**src/rtl/cpu_ctrl_pkg.sv**
```systemverilog
// Shared definitions for the CPU run/pause/single-step controller.
package cpu_ctrl_pkg;

  typedef enum logic [1:0] {
    IDLE = 2'd0,
    RUN  = 2'd1,
    STEP = 2'd2,
    HALT = 2'd3
  } run_state_e;

  // 10 ms of stable level at 100 MHz.
  localparam int unsigned DEFAULT_DEBOUNCE_CYCLES = 1_000_000;

endpackage

```
**src/rtl/button_debouncer.sv**
```systemverilog
// Raw button to one-cycle press event: 2-FF synchronizer, debounce counter, rising-edge pulse.
module button_debouncer
  import cpu_ctrl_pkg::*;
#(
  parameter int unsigned DEBOUNCE_CYCLES = DEFAULT_DEBOUNCE_CYCLES
) (
  input  logic i_clk,
  input  logic i_rst,
  input  logic i_btn,
  output logic o_press
);

  localparam int unsigned CNT_W = (DEBOUNCE_CYCLES > 1) ? $clog2(DEBOUNCE_CYCLES) : 1;
  localparam logic [CNT_W-1:0] CNT_LAST = CNT_W'(DEBOUNCE_CYCLES - 1);

  logic             r_sync1;
  logic             r_sync2;
  logic             r_level;
  logic             r_level_d1;
  logic             r_press;
  logic [CNT_W-1:0] r_cnt;
  logic             w_differ;
  logic             w_flip;

  assign w_differ = (r_sync2 != r_level);
  // Flip on the DEBOUNCE_CYCLES-th consecutive differing cycle.
  assign w_flip   = w_differ && (r_cnt == CNT_LAST);

  always_ff @(posedge i_clk) begin
    if (i_rst) begin
      r_sync1    <= 1'b0;
      r_sync2    <= 1'b0;
      r_level    <= 1'b0;
      r_level_d1 <= 1'b0;
      r_press    <= 1'b0;
      r_cnt      <= '0;
    end else begin
      r_sync1    <= i_btn;
      r_sync2    <= r_sync1;
      if (!w_differ || w_flip) begin
        r_cnt <= '0;
      end else begin
        r_cnt <= r_cnt + CNT_W'(1);
      end
      if (w_flip) begin
        r_level <= ~r_level;
      end
      r_level_d1 <= r_level;
      r_press    <= r_level & ~r_level_d1;
    end
  end

  assign o_press = r_press;

endmodule

```
**src/rtl/cpu_run_controller.sv**
```systemverilog
// Run/pause/single-step sequencer: turns divider ticks into CPU clock-enables per run state.
module cpu_run_controller
  import cpu_ctrl_pkg::*;
#(
  parameter int unsigned DEBOUNCE_CYCLES = DEFAULT_DEBOUNCE_CYCLES,
  parameter int unsigned CNT_WIDTH       = 32
) (
  input  logic                 i_clk,
  input  logic                 i_rst,
  input  logic                 i_tick,
  input  logic                 i_btn_run,
  input  logic                 i_btn_step,
  input  logic                 i_btn_pause,
  input  logic                 i_halt,
  output logic                 o_cpu_en,
  output logic [1:0]           o_run_state,
  output logic [CNT_WIDTH-1:0] o_cycle_count
);

  logic                 w_run_ev;
  logic                 w_step_ev;
  logic                 w_pause_ev;
  run_state_e           r_state;
  run_state_e           w_state_d;
  logic                 r_cpu_en;
  logic                 w_cpu_en_d;
  logic [CNT_WIDTH-1:0] r_cycle_count;

  button_debouncer #(.DEBOUNCE_CYCLES(DEBOUNCE_CYCLES)) u_db_run (
    .i_clk   (i_clk),
    .i_rst   (i_rst),
    .i_btn   (i_btn_run),
    .o_press (w_run_ev)
  );

  button_debouncer #(.DEBOUNCE_CYCLES(DEBOUNCE_CYCLES)) u_db_step (
    .i_clk   (i_clk),
    .i_rst   (i_rst),
    .i_btn   (i_btn_step),
    .o_press (w_step_ev)
  );

  button_debouncer #(.DEBOUNCE_CYCLES(DEBOUNCE_CYCLES)) u_db_pause (
    .i_clk   (i_clk),
    .i_rst   (i_rst),
    .i_btn   (i_btn_pause),
    .o_press (w_pause_ev)
  );

  always_ff @(posedge i_clk) begin
    if (i_rst) begin
      r_state       <= IDLE;
      r_cpu_en      <= 1'b0;
      r_cycle_count <= '0;
    end else begin
      r_state  <= w_state_d;
      r_cpu_en <= w_cpu_en_d;
      if (r_cpu_en) begin
        r_cycle_count <= r_cycle_count + CNT_WIDTH'(1);
      end
    end
  end

  always_comb begin
    w_state_d = r_state;
    unique case (r_state)
      IDLE: begin
        if (i_halt)         w_state_d = HALT;
        else if (w_run_ev)  w_state_d = RUN;
        else if (w_step_ev) w_state_d = STEP;
      end
      RUN: begin
        if (i_halt)          w_state_d = HALT;
        else if (w_pause_ev) w_state_d = IDLE;
      end
      STEP: begin
        if (i_halt)      w_state_d = HALT;
        else if (i_tick) w_state_d = IDLE;
      end
      HALT:    w_state_d = HALT;
      default: w_state_d = IDLE;
    endcase
    // A pause landing on a tick wins, so the paused CPU never executes that instruction.
    w_cpu_en_d = i_tick && !i_halt && !w_pause_ev && ((r_state == RUN) || (r_state == STEP));
  end

  assign o_cpu_en      = r_cpu_en;
  assign o_run_state   = r_state;
  assign o_cycle_count = r_cycle_count;

endmodule

```
**config.mk**
```make
export PLATFORM = ihp-sg13g2
export DESIGN_NAME = cpu_run_controller
export DESIGN_NICKNAME = d
export VERILOG_FILES = /design/src/rtl/cpu_ctrl_pkg.sv /design/src/rtl/button_debouncer.sv /design/src/rtl/cpu_run_controller.sv
export SDC_FILE = /design/constraint.sdc
export NUM_CORES = 1
export LEC_CHECK = 0
export BUFFER_PORTS_ARGS = -buffer_cell sg13g2_buf_2
export CAP_MARGIN = 20
export CORE_MARGIN = 22
export CORE_UTILIZATION = 45
export DETAILED_ROUTE_END_ITERATION = 10
export PLACE_DENSITY = 0.76
export SYNTH_ARGS = -nofsm -noshare
export SYNTH_HDL_FRONTEND = slang
export SYNTH_SLANG_ARGS = --single-unit
```
**constraint.sdc**
```tcl
create_clock -name i_clk -period 1.1 [get_ports i_clk]
set_input_delay 0.11 -clock i_clk [delete_from_list [all_inputs] [get_ports i_clk]]
set_output_delay 0.11 -clock i_clk [all_outputs]
set_load 0.02 [all_outputs]
```
[Word-level counts from Yosys, hierarchy flattened]
Index checks and enable logic that the tools add are counted.
Storage, ports and cells
  flip-flop bits (word level): 110
Cells by class
  multiplexer cells: 8
  bitwise logic cells: 9
  equality and inequality tests: 12
  add/subtract/negate cells: 4
  reductions and logical operators: 20
Operators with widths (count)
  $add A20 B1 Y20 const B: 3
  $eq A20 B20 Y1 const B: 3
  $add A32 B1 Y32 const B: 1
  $mux W2: 7
  $pmux W2 S4: 1
  $logic_and A1 B1 Y1: 6
  $not A1 Y1: 6
  $reduce_or A2 Y1: 3
  $logic_not A1 Y1: 5
  $eq A2 B2 Y1 const B: 2
  $logic_or A1 B1 Y1: 4
  $ne A4 B2 Y1 const B: 1
  $and A1 B1 Y1: 3
  $ne A1 B1 Y1: 3
  $ne A3 B2 Y1 const B: 1
  $ne A3 B3 Y1 const B: 1
  $reduce_and A3 Y1: 1
  $eq A2 B1 Y1 const B: 1
  $logic_not A2 Y1: 1

[Longest topological paths before layout]
Gate-level depths: netlist of run 1.
  word-level depth: 4
  gate-level depth with buffers: 8

[Cells and area by module]
From an unflattened synthesis of run 1, not the netlist that was laid out.
Second synthesis, totals
  cells, all modules: 555
  area, all modules: 10120.7 um^2
Modules (own cells, without submodules)
  button_debouncer: sequential area each 1224.7 um^2, times used 3, cells each 121, area an instance 2257.1 um^2
  cpu_run_controller: sequential area each 1714.6 um^2, times used 1, cells each 192, area an instance 3349.4 um^2

[Worst setup path before layout of run 1]
OpenSTA, ideal clock, no wires.
  kind: reg-to-reg
  start: reg r_cycle_count[7], in the netlist o_cycle_count[7]
  end: reg r_cycle_count[29], in the netlist o_cycle_count[29]
  cell stages (with the launch flop): 8
  slack: -115 ps
  required time: 978 ps
  buffers on the path: 2
  data arrival time: 1093 ps
  path through: dfrbpq_1 -> and4_1 -> and4_1 -> buf_2 -> buf_2 -> nand4_1 -> xor2_1 -> nor2_1
Between the ends
  longest elaborated chain between the ends: 1
Ends and longest elaborated chain
  from (decl): RTL line cpu_run_controller.sv:27  | logic [CNT_WIDTH-1:0] r_cycle_count;
  from (signal assigned): RTL line cpu_run_controller.sv:59  | r_cycle_count <= r_cycle_count + CNT_WIDTH'(1);
  $add A32 B1 Y32: RTL line cpu_run_controller.sv:59
No other way between the ends.
A chain may end at the register's enable or synchronous reset.

[Worst setup path after layout of run 1]
  start: reg u_db_run.r_cnt[3]
  end: reg u_db_run.r_cnt[11]
Between the ends
  longest elaborated chain between the ends: 4
  elaborated cells on any way between the ends: 5
  those cells by class: add/sub (1); eq/ne (1); reduce/logical (3)
Ends and longest elaborated chain
  from (decl): RTL line button_debouncer.sv:21  | logic [CNT_W-1:0] r_cnt;
  from (signal assigned): RTL line button_debouncer.sv:43  | r_cnt <= r_cnt + CNT_W'(1);
  parallel branches: the longest is 4 deep, another holds $add A20 B1 Y20
Several ways; the timed one is not identified.

==> run_results.csv, run 1 <==
group,metric,value,unit
timing,worst_pin_slew,0.217,ns
routing,firstDrtPassIters,4,
pwr,power.leakage,578,nW
pwr,p_per_area,699,mW/mm²
critical_path,crit_family,"simple AND/OR/NAND/NOR gates",
routing,wire_per_inst,19.8,µm
floorplanning,tap_cells,0,
timing,report.final.slew_viol_count,0,
critical_path,max_stage_delay,0.19,ns
timing,fmaxAchievable,801,MHz
floorplanning,die_area,0.0361,mm²
timing,fin_worst_skew,0.00475,ns
synthesis,synth-compound-area-share,0.661,%
clock_tree,clk_latency,0.29,ns
floorplanning,die_width,190,µm
clock_tree,clkSinkCount,110,
status,violations,"fanout limit, setup timing",
synthesis,synth_flop_cell,"dfrbpq_1",
critical_path,critPathKind,"register to register",
critical_path,cp.arrival,1.42,ns
routing,dr.first_iter.drc_count,219,
clock_tree,clkTransAtPathRegs,0.03,ns
layout,area_growth,35.2,%
clock_tree,cts-root-buf,"buf_8",
grt,grt-ovfl-total,0,
place,dpl.cell_count,753,
synthesis,avgSynthCellArea,18.5,µm²
timing,hold_slack,0.112,ns
timing,drv_fanout,1,
layout,drive_gt1_share,22.8,%
routing,wl,16300,µm
clock_tree,cts_made_buffers,17,
critical_path,start_kind,"register",
synthesis,ys_types,30,
place,dpl.hpwl,11200,µm
floorplanning,core,0.0210,mm²
layout,final_util,62.0,%
timing,setup_viol,46,
timing,fin_crit_sh,114,%
critical_path,worst-path-buf-inv,2,
timing,rsz0062_at_grt,"yes",
place,pre_cts_ws,-0.0695,ns
critical_path,cp_max_fo,4,
routing,vias,4154,
critical_path,crit_chain,"nand4_1 -> buf_2 -> buf_2 -> nor3_2 -> nand4_1 -> xor2_1 -> nor2_1",
synthesis,synth_comb_area_leader,"simple AND/OR/NAND/NOR gates",
routing,postRouteAntennaNets,0,
floorplanning,die_y,190,µm
grt,grt_first_pass_wirelength,25600,µm
synthesis,yosysSeqAreaShare,56.1,%
synthesis,synth-simple-area-share,24.4,%
layout,final-instance-count-excl-fill,824,
grt,antenna_found_initial,0,
critical_path,crit_slowest_cell,"dfrbpq_2",
synthesis,syn_area,0.00961,mm²
place,port_buffers,41,
layout,regArea,0.00542,mm²
pwr,max-vdd-ir-drop,24.2,mV
critical_path,cp.required,1.27,ns
min_path,hold_path_class,"input pin to register",
routing,detail_route.drc_violations,0,
floorplanning,initial_core_util,45.8,%
critical_path,critPathCaptureType,"register",
timing,hold_violations,0,
layout,nFillCells,1041,
routing,via_per_inst,5.04,
timing,min_period,1.25,ns
grt,grt_pass1_vias,4214,
place,gp_congestion,0.542,
clock_tree,h-tree-depth,4,
synthesis,ys_ff_latch,110,
layout,nNetsFinal,818,
run,maxCapViolations,0,
timing,timing.final.ws_setup,-0.149,ns
synthesis,ys_warn_count,1,
timing,fin_tns_setup,-2.51,ns
synthesis,synth_cells,518,
layout,multi_input_area,0.00404,mm²
floorplanning,rows,38,
grt,grt_max_degree,17,
clock_tree,cts_tree,"built",
clock_tree,clockBufferDepth,2,
layout,diodes,0,
synthesis,synthMuxAreaShare,0.567,%
floorplanning,ioPinCount,42,
timing,slew_headroom,91.4,%
grt,track_usage,6.00,%
synthesis,yosys.area_share.xor_xnor,13.7,%
status,status,"complete, but fails checks",
-- power by group --
group	internal (mW)	switching, mW	total, mW
sequential	5.44	0.00910	5.45
clock	2.31	1.16	3.47
combinational	0.0602	0.104	0.164
-- path summary, 6_finish.rpt --
path	startpoint	end	slack (ns)	cells after the start
hold reg to reg	u_db_run.r_level_d1	u_db_run.o_press	0.23	1
hold / removal	i_rst	u_db_pause.r_level	0.11	3
setup / recovery	u_db_run.r_cnt[3]	u_db_run.r_cnt[11]	-0.15	7
setup reg to reg	u_db_run.r_cnt[3]	u_db_run.r_cnt[11]	-0.15	7
-- final cells by class --
type,count,area share (%)
tie cells,110,6.15
clock inverters,2,0.0838
inverters,19,0.796
clock buffers,30,6.50
multi-input cells,364,31.1
repair buffers,189,13.7
flip-flops and latches,110,41.7
-- metal layers --
layer   vias to the layer above  routed length (µm)  track usage, %
Metal5                        -                   0               0
Metal3                       72                5950            8.12
Metal1                     2285                   -               -
Metal2                     1797               10000            16.9
Metal4                        0                 313               0
-- tightest hold or removal path, cell delays in order --
cell and delay (ns):
buf_2 0.10, nor2b_1 0.05, mux2_1 0.11
-- synthesized netlist by cell type (5+ instances only) --
cell type	number	area, µm²
and4_1	7	102
buf_8	7	165
inv_1	19	103
nand4_1	26	283
nor2_1	98	711
xor2_1	50	726
xnor2_1	41	595
nor3_1	9	81.6
nand2_1	30	218
nor4_1	11	120
nand3_1	34	308
buf_2	7	63.5
nor2b_1	17	154
a21oi_1	5	45.4
buf_1	7	50.8
and3_1	5	63.5
dfrbpq_1	110	5390
and2_1	10	90.7
-- stage by stage --
stage | power [mW] | cell area, µm²
2_1_floorplan | 5.59 | 10500
3_3_place_gp | 5.62 | 11300
3_5_place_dp | 5.62 | 11300
4_1_cts | 9.13 | 12600
5_1_grt | 9.29 | 13000
6_report | 9.08 | 13000
-- sequential cells by signal, summed over array words and instances, names as in the netlist, 2 cells and up --
name	count
u_db_run.r_cnt	20
u_db_step.r_cnt	20
o_run_state	2
u_db_pause.r_cnt	20
o_cycle_count	32
-- cells by family after synthesis --
family	after synthesis
mux	3
buf+inv	43
other cells	1
simple gates	263
xor+xnor	91
flops	110
compound gates	7
-- cells in the final DEF, fill, tap and decap left out, drive strengths merged --
cell,synthesis,final
dlygate4sd3,0,5
mux2,3,3
and3,5,5
dfrbpq,110,110
and4,7,7
nor3,12,12
o21ai,2,2
a21oi,5,5
or3,3,3
nand3,34,34
nand3b,1,1
nor2b,17,17
xor2,50,50
nor2,101,101
tiehi,1,110
or2,1,1
and2,10,10
xnor2,41,41
nand2b,3,3
inv,19,21
nand2,30,30
buf,24,214
nor4,13,13
nand4,26,26
-- what timing repair did --
item                       4_1_cts  5_1_grt
resized for setup               31       71
hold endpoints to repair         5        0
pin swaps                       30       73
setup buffers                   24       13
hold buffers                     5        0
setup endpoints to repair       64       85
(Power assumes the default switching activity.)
==> run 2: changes to the inputs <==
==> constraint.sdc (replaced) <==
create_clock -name i_clk -period 1.1 [get_ports i_clk]
set_input_delay 0.165 -clock i_clk [delete_from_list [all_inputs] [get_ports i_clk]]
set_output_delay 0.165 -clock i_clk [all_outputs]
set_load 0.02 [all_outputs]
==> run 2 against run 1 <==
  * The flow still finishes with violations (fanout limit, setup timing)
  * Clock-buffer cell count is the same
  * Worst hold slack lost 0.068 ns
  * Clock skew grew 0.0025 ns
  * Design area grew 0.15%
  * Worst setup slack gained 0.10 ns
  * Combinational power shrank 4%
  * Non-clock buffer count is the same
  * Core utilization grew 0.095 points
  * Critical path type unchanged
  * Critical endpoint is now u_db_run.r_cnt[10]
  * Largest cell class unchanged
==> run_results.csv, run 2 (synthesis results as in run 1) <==
group,metric,value,unit
layout,largest_reg_flops,32,
place,pre_cts_ws,-0.0490,ns
floorplanning,die_area,0.0361,mm²
pwr,p_int,7.81,mW
routing,wire_per_inst,19.4,µm
routing,dr.first_iter.drc_count,196,
run,maxCapViolations,0,
critical_path,crit_family,"simple AND/OR/NAND/NOR gates",
critical_path,critPathKind,"register to register",
critical_path,cp.depth,8,
floorplanning,rows,38,
timing,fmaxAchievable,873,MHz
floorplanning,die_width,190,µm
critical_path,critPathCaptureType,"register",
layout,drive_gt1_share,22.1,%
status,violations,"fanout limit, setup timing",
pwr,finalPower,9.05,mW
grt,grt_first_pass_wirelength,24800,µm
layout,nNetsFinal,818,
routing,wl,15900,µm
pwr,seq_power_share,60.2,%
layout,regArea,0.00543,mm²
routing,detail_route.drc_violations,0,
clock_tree,clkTransAtPathRegs,0.03,ns
routing,postRouteAntennaNets,0,
status,status,"complete, but fails checks",
timing,min_period,1.15,ns
pwr,p_per_area,696,mW/mm²
floorplanning,core,0.0210,mm²
floorplanning,die_y,190,µm
critical_path,r2r_start,"u_db_run.r_cnt[3]",
clock_tree,clk_latency,0.29,ns
pwr,combPwrFrac,1.8,%
routing,firstDrtPassIters,4,
critical_path,r2r_slack,-0.05,ns
critical_path,cp_max_fo,3,
critical_path,rr_endpoint,"u_db_run.r_cnt[10]",
timing,rsz0062_at_grt,"yes",
critical_path,crit_slowest_cell,"dfrbpq_1",
timing,drv_fanout,1,
pwr,max-vdd-ir-drop,14.6,mV
critical_path,crit_path_end,"u_db_run.r_cnt[10]",
clock_tree,cts-root-buf,"buf_8",
place,port_buffers,41,
routing,via_per_inst,5.02,
floorplanning,ioPinCount,42,
pwr,power.leakage,583,nW
pwr,switching_share,13.7,%
grt,grt_pass1_vias,4116,
grt,grt-ovfl-total,0,
clock_tree,clockBufferDepth,2,
floorplanning,tap_cells,0,
min_path,hold_path_class,"input pin to register",
layout,nFillCells,1022,
timing,report.final.slew_viol_count,0,
timing,worst_pin_slew,0.210,ns
floorplanning,initial_core_util,45.8,%
timing,slew_headroom,91.6,%
critical_path,start_kind,"register",
layout,mostFrequentLayoutCells,"buf_1, tiehi, dfrbpq_1",
clock_tree,clkSinkCount,110,
place,gp_congestion,0.544,
layout,multi_input_area,0.00404,mm²
critical_path,worst-path-buf-inv,3,
layout,diodes,0,
critical_path,cp.required,1.26,ns
place,dpl.hpwl,11300,µm
timing,setup_viol,17,
timing,fin_worst_skew,0.00722,ns
grt,track_usage,5.76,%
critical_path,max_stage_delay,0.18,ns
timing,hold_violations,0,
layout,final_common_cell,"buf_1",
clock_tree,h-tree-depth,4,
timing,timing.final.ws_setup,-0.0458,ns
critical_path,crit_start,"u_db_run.r_cnt[3]",
clock_tree,cts_tree,"built",
grt,antenna_found_initial,0,
pwr,clkPwrFrac,38.1,%
clock_tree,cts_made_buffers,17,
critical_path,cp.arrival,1.31,ns
timing,fin_crit_sh,104,%
routing,vias,4140,
critical_path,crit_chain,"nand4_1 -> buf_4 -> buf_8 -> nor3_2 -> buf_1 -> nand3_1 -> xor2_1 -> nor2_1",
pwr,switching_power,1.24,mW
critical_path,r2r_cells,8,
grt,grt_max_degree,17,
layout,area_growth,35.4,%
[run 2: area by class of cell]
type | count | share of cell area (%)
Sequential cell | 110 | 41.7
Multi-Input combinational cell | 364 | 31.0
Timing Repair Buffer | 189 | 13.8
Clock buffer | 30 | 6.49
Tie cell | 110 | 6.14
Inverter | 19 | 0.795
Clock inverter | 2 | 0.0837
[run 2: per-stage QoR]
step	hold slack, ns	util (%)	cells	setup TNS [ns]	area, µm²
global route	0.0193	62.1	824	-5.13	13000
finish	0.0446	62.1	824	-0.340	13000
global placement	0.220	54.1	750	-0.218	11300
floorplan	0.214	-	627	-0.00749	10500
detailed placement	0.227	54.1	750	-0.900	11300
CTS	0.0204	59.5	800	-0.136	12500
[run 2: per-layer routing]
layer   vias to the layer above  wire, µm  track usage [%]
Metal4                        0       495           0.0374
Metal3                       90      6050             8.12
Metal2                     1760      9400             15.8
Metal1                     2290         -                -
Metal5                        -         0                0
[run 2: how the worst min path moves through the flow]
stage / from / slack (ns) / to / cells after the start
after floorplan: u_db_pause.r_level_d1 / 0.21 / u_db_pause.o_press / 1
after global placement: u_db_pause.r_level_d1 / 0.22 / u_db_pause.o_press / 1
after detailed placement: u_db_run.r_level_d1 / 0.23 / u_db_run.o_press / 1
after CTS: i_tick / 0.02 / o_cpu_en / 3
after global routing: i_tick / 0.02 / o_cpu_en / 3
final: i_tick / 0.04 / o_cpu_en / 3
[run 2: power groups by stage]
stage	logic, mW	registers, mW	clock network, mW
finish	0.158	5.45	3.45
global route	0.178	5.45	3.65
CTS	0.140	5.44	3.50
detailed placement	0.126	5.50	0
global placement	0.124	5.50	0
floorplan	0.0892	5.50	0
[run 2: timing repair]
item	in CTS	in global routing
setup endpoints to repair	57	79
gates resized for setup	19	79
hold buffers	4	0
pin swaps	20	75
setup buffers	14	25
endpoints found under the hold margin	4	0
[run 2: tightest hold or removal path, delay by kind of cell]
kind | cells | cell delay (ns)
buffers and inverters | 1 | 0.06
and+or+nand+nor | 2 | 0.08
==> run 3: changes to the inputs <==
--- a/config.mk
+++ b/config.mk
@@ -5,8 +5,10 @@
 export SDC_FILE = /design/constraint.sdc
 export NUM_CORES = 1
 export LEC_CHECK = 0
+export ABC_AREA = 1
 export BUFFER_PORTS_ARGS = -buffer_cell sg13g2_buf_2
 export CAP_MARGIN = 20
+export CORE_ASPECT_RATIO = 0.8
 export CORE_MARGIN = 22
 export CORE_UTILIZATION = 45
 export DETAILED_ROUTE_END_ITERATION = 10
==> run 3 against run 2 <==
  * The flow still finishes with violations (fanout limit, setup timing)
  * Fmax fell by 40%
  * Clock-buffer cell count unchanged
  * Clock skew down 0.00068 ns
  * Via count is 28% higher
  * Core utilization rose by 11 points
  * Worst hold slack lost 0.025 ns
  * Die area decreased by 4.5%
  * Critical path type unchanged
==> run_results.csv, run 3 <==
group,metric,value,unit
status,status,"complete, but fails checks",
status,violations,"fanout limit, setup timing",
critical_path,crit_slowest_cell,"dfrbpq_2",
floorplanning,core,0.0197,mm²
floorplanning,initial_core_util,45.8,%
critical_path,r2r_slack,-0.81,ns
synthesis,ys_warn_count,1,
clock_tree,h-tree-depth,4,
critical_path,critical_path.most_common_cell,"nand2_2",
pwr,switching_power,1.35,mW
layout,final-instance-count-excl-fill,1001,
pwr,combPwrFrac,2.2,%
timing,hold_slack,0.0192,ns
floorplanning,die_y,171,µm
place,gp_congestion,0.537,
critical_path,rr_endpoint,"u_db_run.r_cnt[19]",
clock_tree,cts_hold_buf,0,
critical_path,crit_path_end,"u_db_run.r_cnt[19]",
timing,report.final.slew_viol_count,0,
pwr,clkPwrFrac,38.4,%
routing,postRouteAntennaNets,0,
pwr,max-vdd-ir-drop,10.7,mV
layout,nNetsFinal,995,
grt,grt_util_metal4,0.434,%
timing,drv_fanout,1,
grt,grt_busiest_layer,"Metal2",
critical_path,r2r_cells,18,
synthesis,yosys.area.top_type,"dfrbpq_1",
place,dpl.hpwl,12100,µm
clock_tree,clkTransAtPathRegs,0.03,ns
pwr,seq_power_share,59.5,%
grt,grt-ovfl-total,0,
grt,grt_first_pass_wirelength,32400,µm
timing,worst_pin_slew,0.236,ns
critical_path,crit_start,"u_db_run.r_cnt[1]",
min_path,hold_path_class,"input pin to register",
layout,diodes,0,
timing,rsz0062_at_grt,"yes",
grt,track_usage,7.96,%
critical_path,critPathKind,"register to register",
synthesis,ys_types,25,
grt,gr-usage-metal3,10.3,%
routing,via_per_inst,5.27,
clock_tree,cts_made_buffers,17,
clock_tree,clk_latency,0.30,ns
pwr,power.leakage,448,nW
timing,fin_worst_skew,0.00654,ns
grt,antenna_found_initial,0,
place,port_buffers,41,
synthesis,synth_cells,556,
layout,mostFrequentLayoutCells,"buf_1, tiehi, dfrbpq_1",
critical_path,cp_max_fo,3,
routing,wl,21300,µm
pwr,p_per_area,640,mW/mm²
clock_tree,cts_tree,"built",
routing,wire_per_inst,21.3,µm
synthesis,yosysSeqAreaShare,59.7,%
timing,timing.final.ws_setup,-0.808,ns
clock_tree,cts-root-buf,"buf_8",
timing,fin_crit_sh,173,%
floorplanning,die_width,202,µm
floorplanning,die_area,0.0345,mm²
timing,fmaxAchievable,524,MHz
timing,hold_violations,0,
synthesis,ys_ff_latch,110,
synthesis,yosysMostFrequentCell,"dfrbpq_1",
critical_path,cp.arrival,2.08,ns
layout,drive_gt1_share,32.4,%
run,maxCapViolations,0,
synthesis,synth_top_area_share,59.7,%
routing,firstDrtPassIters,4,
pwr,finalPower,9.18,mW
layout,final_common_cell,"buf_1",
routing,vias,5279,
floorplanning,tap_cells,0,
critical_path,max_stage_delay,0.19,ns
routing,dr.first_iter.drc_count,261,
synthesis,ys_top_cells_by_count,"dfrbpq_1, nor2_1, nor3_1",
routing,detail_route.drc_violations,0,
timing,setup_viol,85,
critical_path,crit_chain,"nand2_2 -> nor2b_2 -> nand2_2 -> nor2b_2 -> nand2_2 -> nor2b_2 -> nand2_2 -> nor2_2 -> nand2_2 -> nor2b_2 -> nand2_2 -> nor2b_2 -> nand2_2 -> nor3_2 -> and3_2 -> nand2_2 -> buf_1 -> a21oi_1",
layout,area_growth,58.9,%
synthesis,synthTopCellsByArea,"dfrbpq_1, nor3_1, nor2_1",
layout,largest_reg_flops,32,
grt,use_metal2,22.9,%
synthesis,syn_area,0.00902,mm²
critical_path,critPathCaptureType,"register",
synthesis,avgSynthCellArea,16.2,µm²
timing,min_period,1.91,ns
critical_path,start_kind,"register",
timing,slew_headroom,90.6,%
pwr,p_int,7.82,mW
critical_path,r2r_start,"u_db_run.r_cnt[1]",
clock_tree,clkSinkCount,110,
pwr,switching_share,14.7,%
layout,final_util,72.8,%
clock_tree,clockBufferDepth,2,
floorplanning,rows,33,
critical_path,cp.required,1.28,ns
grt,grt_max_degree,17,
grt,grt_pass1_vias,5308,
place,dpl.cell_count,885,
floorplanning,ioPinCount,42,
synthesis,synth_flop_cell,"dfrbpq_1",
run 3: critical path, delay by kind of cell, from the launching register on:
kind / cells / cell delay [ns]
buffers and inverters: 1 / 0.09
and+or+nand+nor: 16 / 1.44
DFF: 1 / 0.19
AOI/OAI and AO/OA: 1 / 0.07
run 3: area by class of cell:
cell class | instances | area [µm²]
Sequential cell | 110 | 5420
Fill cell | 821 | 5360
Multi-Input combinational cell | 360 | 3910
Timing Repair Buffer | 316 | 2850
Clock buffer | 30 | 844
Tie cell | 110 | 798
Inverter | 73 | 508
Clock inverter | 2 | 10.9
run 3: cell families (layout without fill, tap and decap cells):
| family | count (synthesis) | in the layout | share of synthesized area [%] |
|---|---|---|---|
| compound gates | 25 | 25 | 2.53 |
| xor+xnor | 4 | 4 | 0.644 |
| buf+inv | 85 | 421 | 5.37 |
| flops | 110 | 110 | 59.7 |
| other cells | 1 | 110 | 0.0805 |
| simple gates | 331 | 331 | 31.6 |
run 3: through the flow:
step           area [µm²]  setup slack, ns  setup TNS, ns
6_report            14300           -0.808         -28.93
5_1_grt             14300           -0.947         -38.20
4_1_cts             14000           -0.665         -27.66
3_5_place_dp        11700           -0.678         -21.16
3_3_place_gp        11700           -0.585         -17.17
2_1_floorplan       10000           -0.922         -19.00
run 3: worst min path at each step:
stage	slack, ns	end	cells after the start	startpoint
6_report	0.02	u_db_pause.r_sync1	2	i_btn_pause
5_1_grt	0.001	u_db_run.r_sync1	2	i_btn_run
4_1_cts	0.008	u_db_pause.r_sync1	2	i_btn_pause
3_5_place_dp	0.24	u_db_pause.o_press	1	u_db_pause.r_level_d1
3_3_place_gp	0.23	u_db_run.o_press	1	u_db_run.r_level_d1
2_1_floorplan	0.22	u_db_step.o_press	1	u_db_step.r_level_d1
run 3: power by group through the flow:
| stage | sequential [mW] | clock, mW | combinational, mW |
|---|---|---|---|
| after floorplan | 5.51 | 0 | 0.107 |
| after global placement | 5.51 | 0 | 0.150 |
| after detailed placement | 5.51 | 0 | 0.153 |
| after CTS | 5.45 | 3.54 | 0.168 |
| after global routing | 5.45 | 3.71 | 0.221 |
| final | 5.46 | 3.52 | 0.199 |
run 3: repair_timing:
item / CTS / global route
setup buffers: 207 / 146
pin swaps: 55 / 57
gates resized for setup: 81 / 141
endpoints found under the hold margin: 0 / 0
endpoints found under the setup margin: 82 / 88
run 3: metal layers:
metal / vias to the layer above / wire length, µm
Metal1: 2673 / -
Metal5: - / 0
Metal3: 220 / 7560
Metal4: 0 / 1240
Metal2: 2386 / 12600
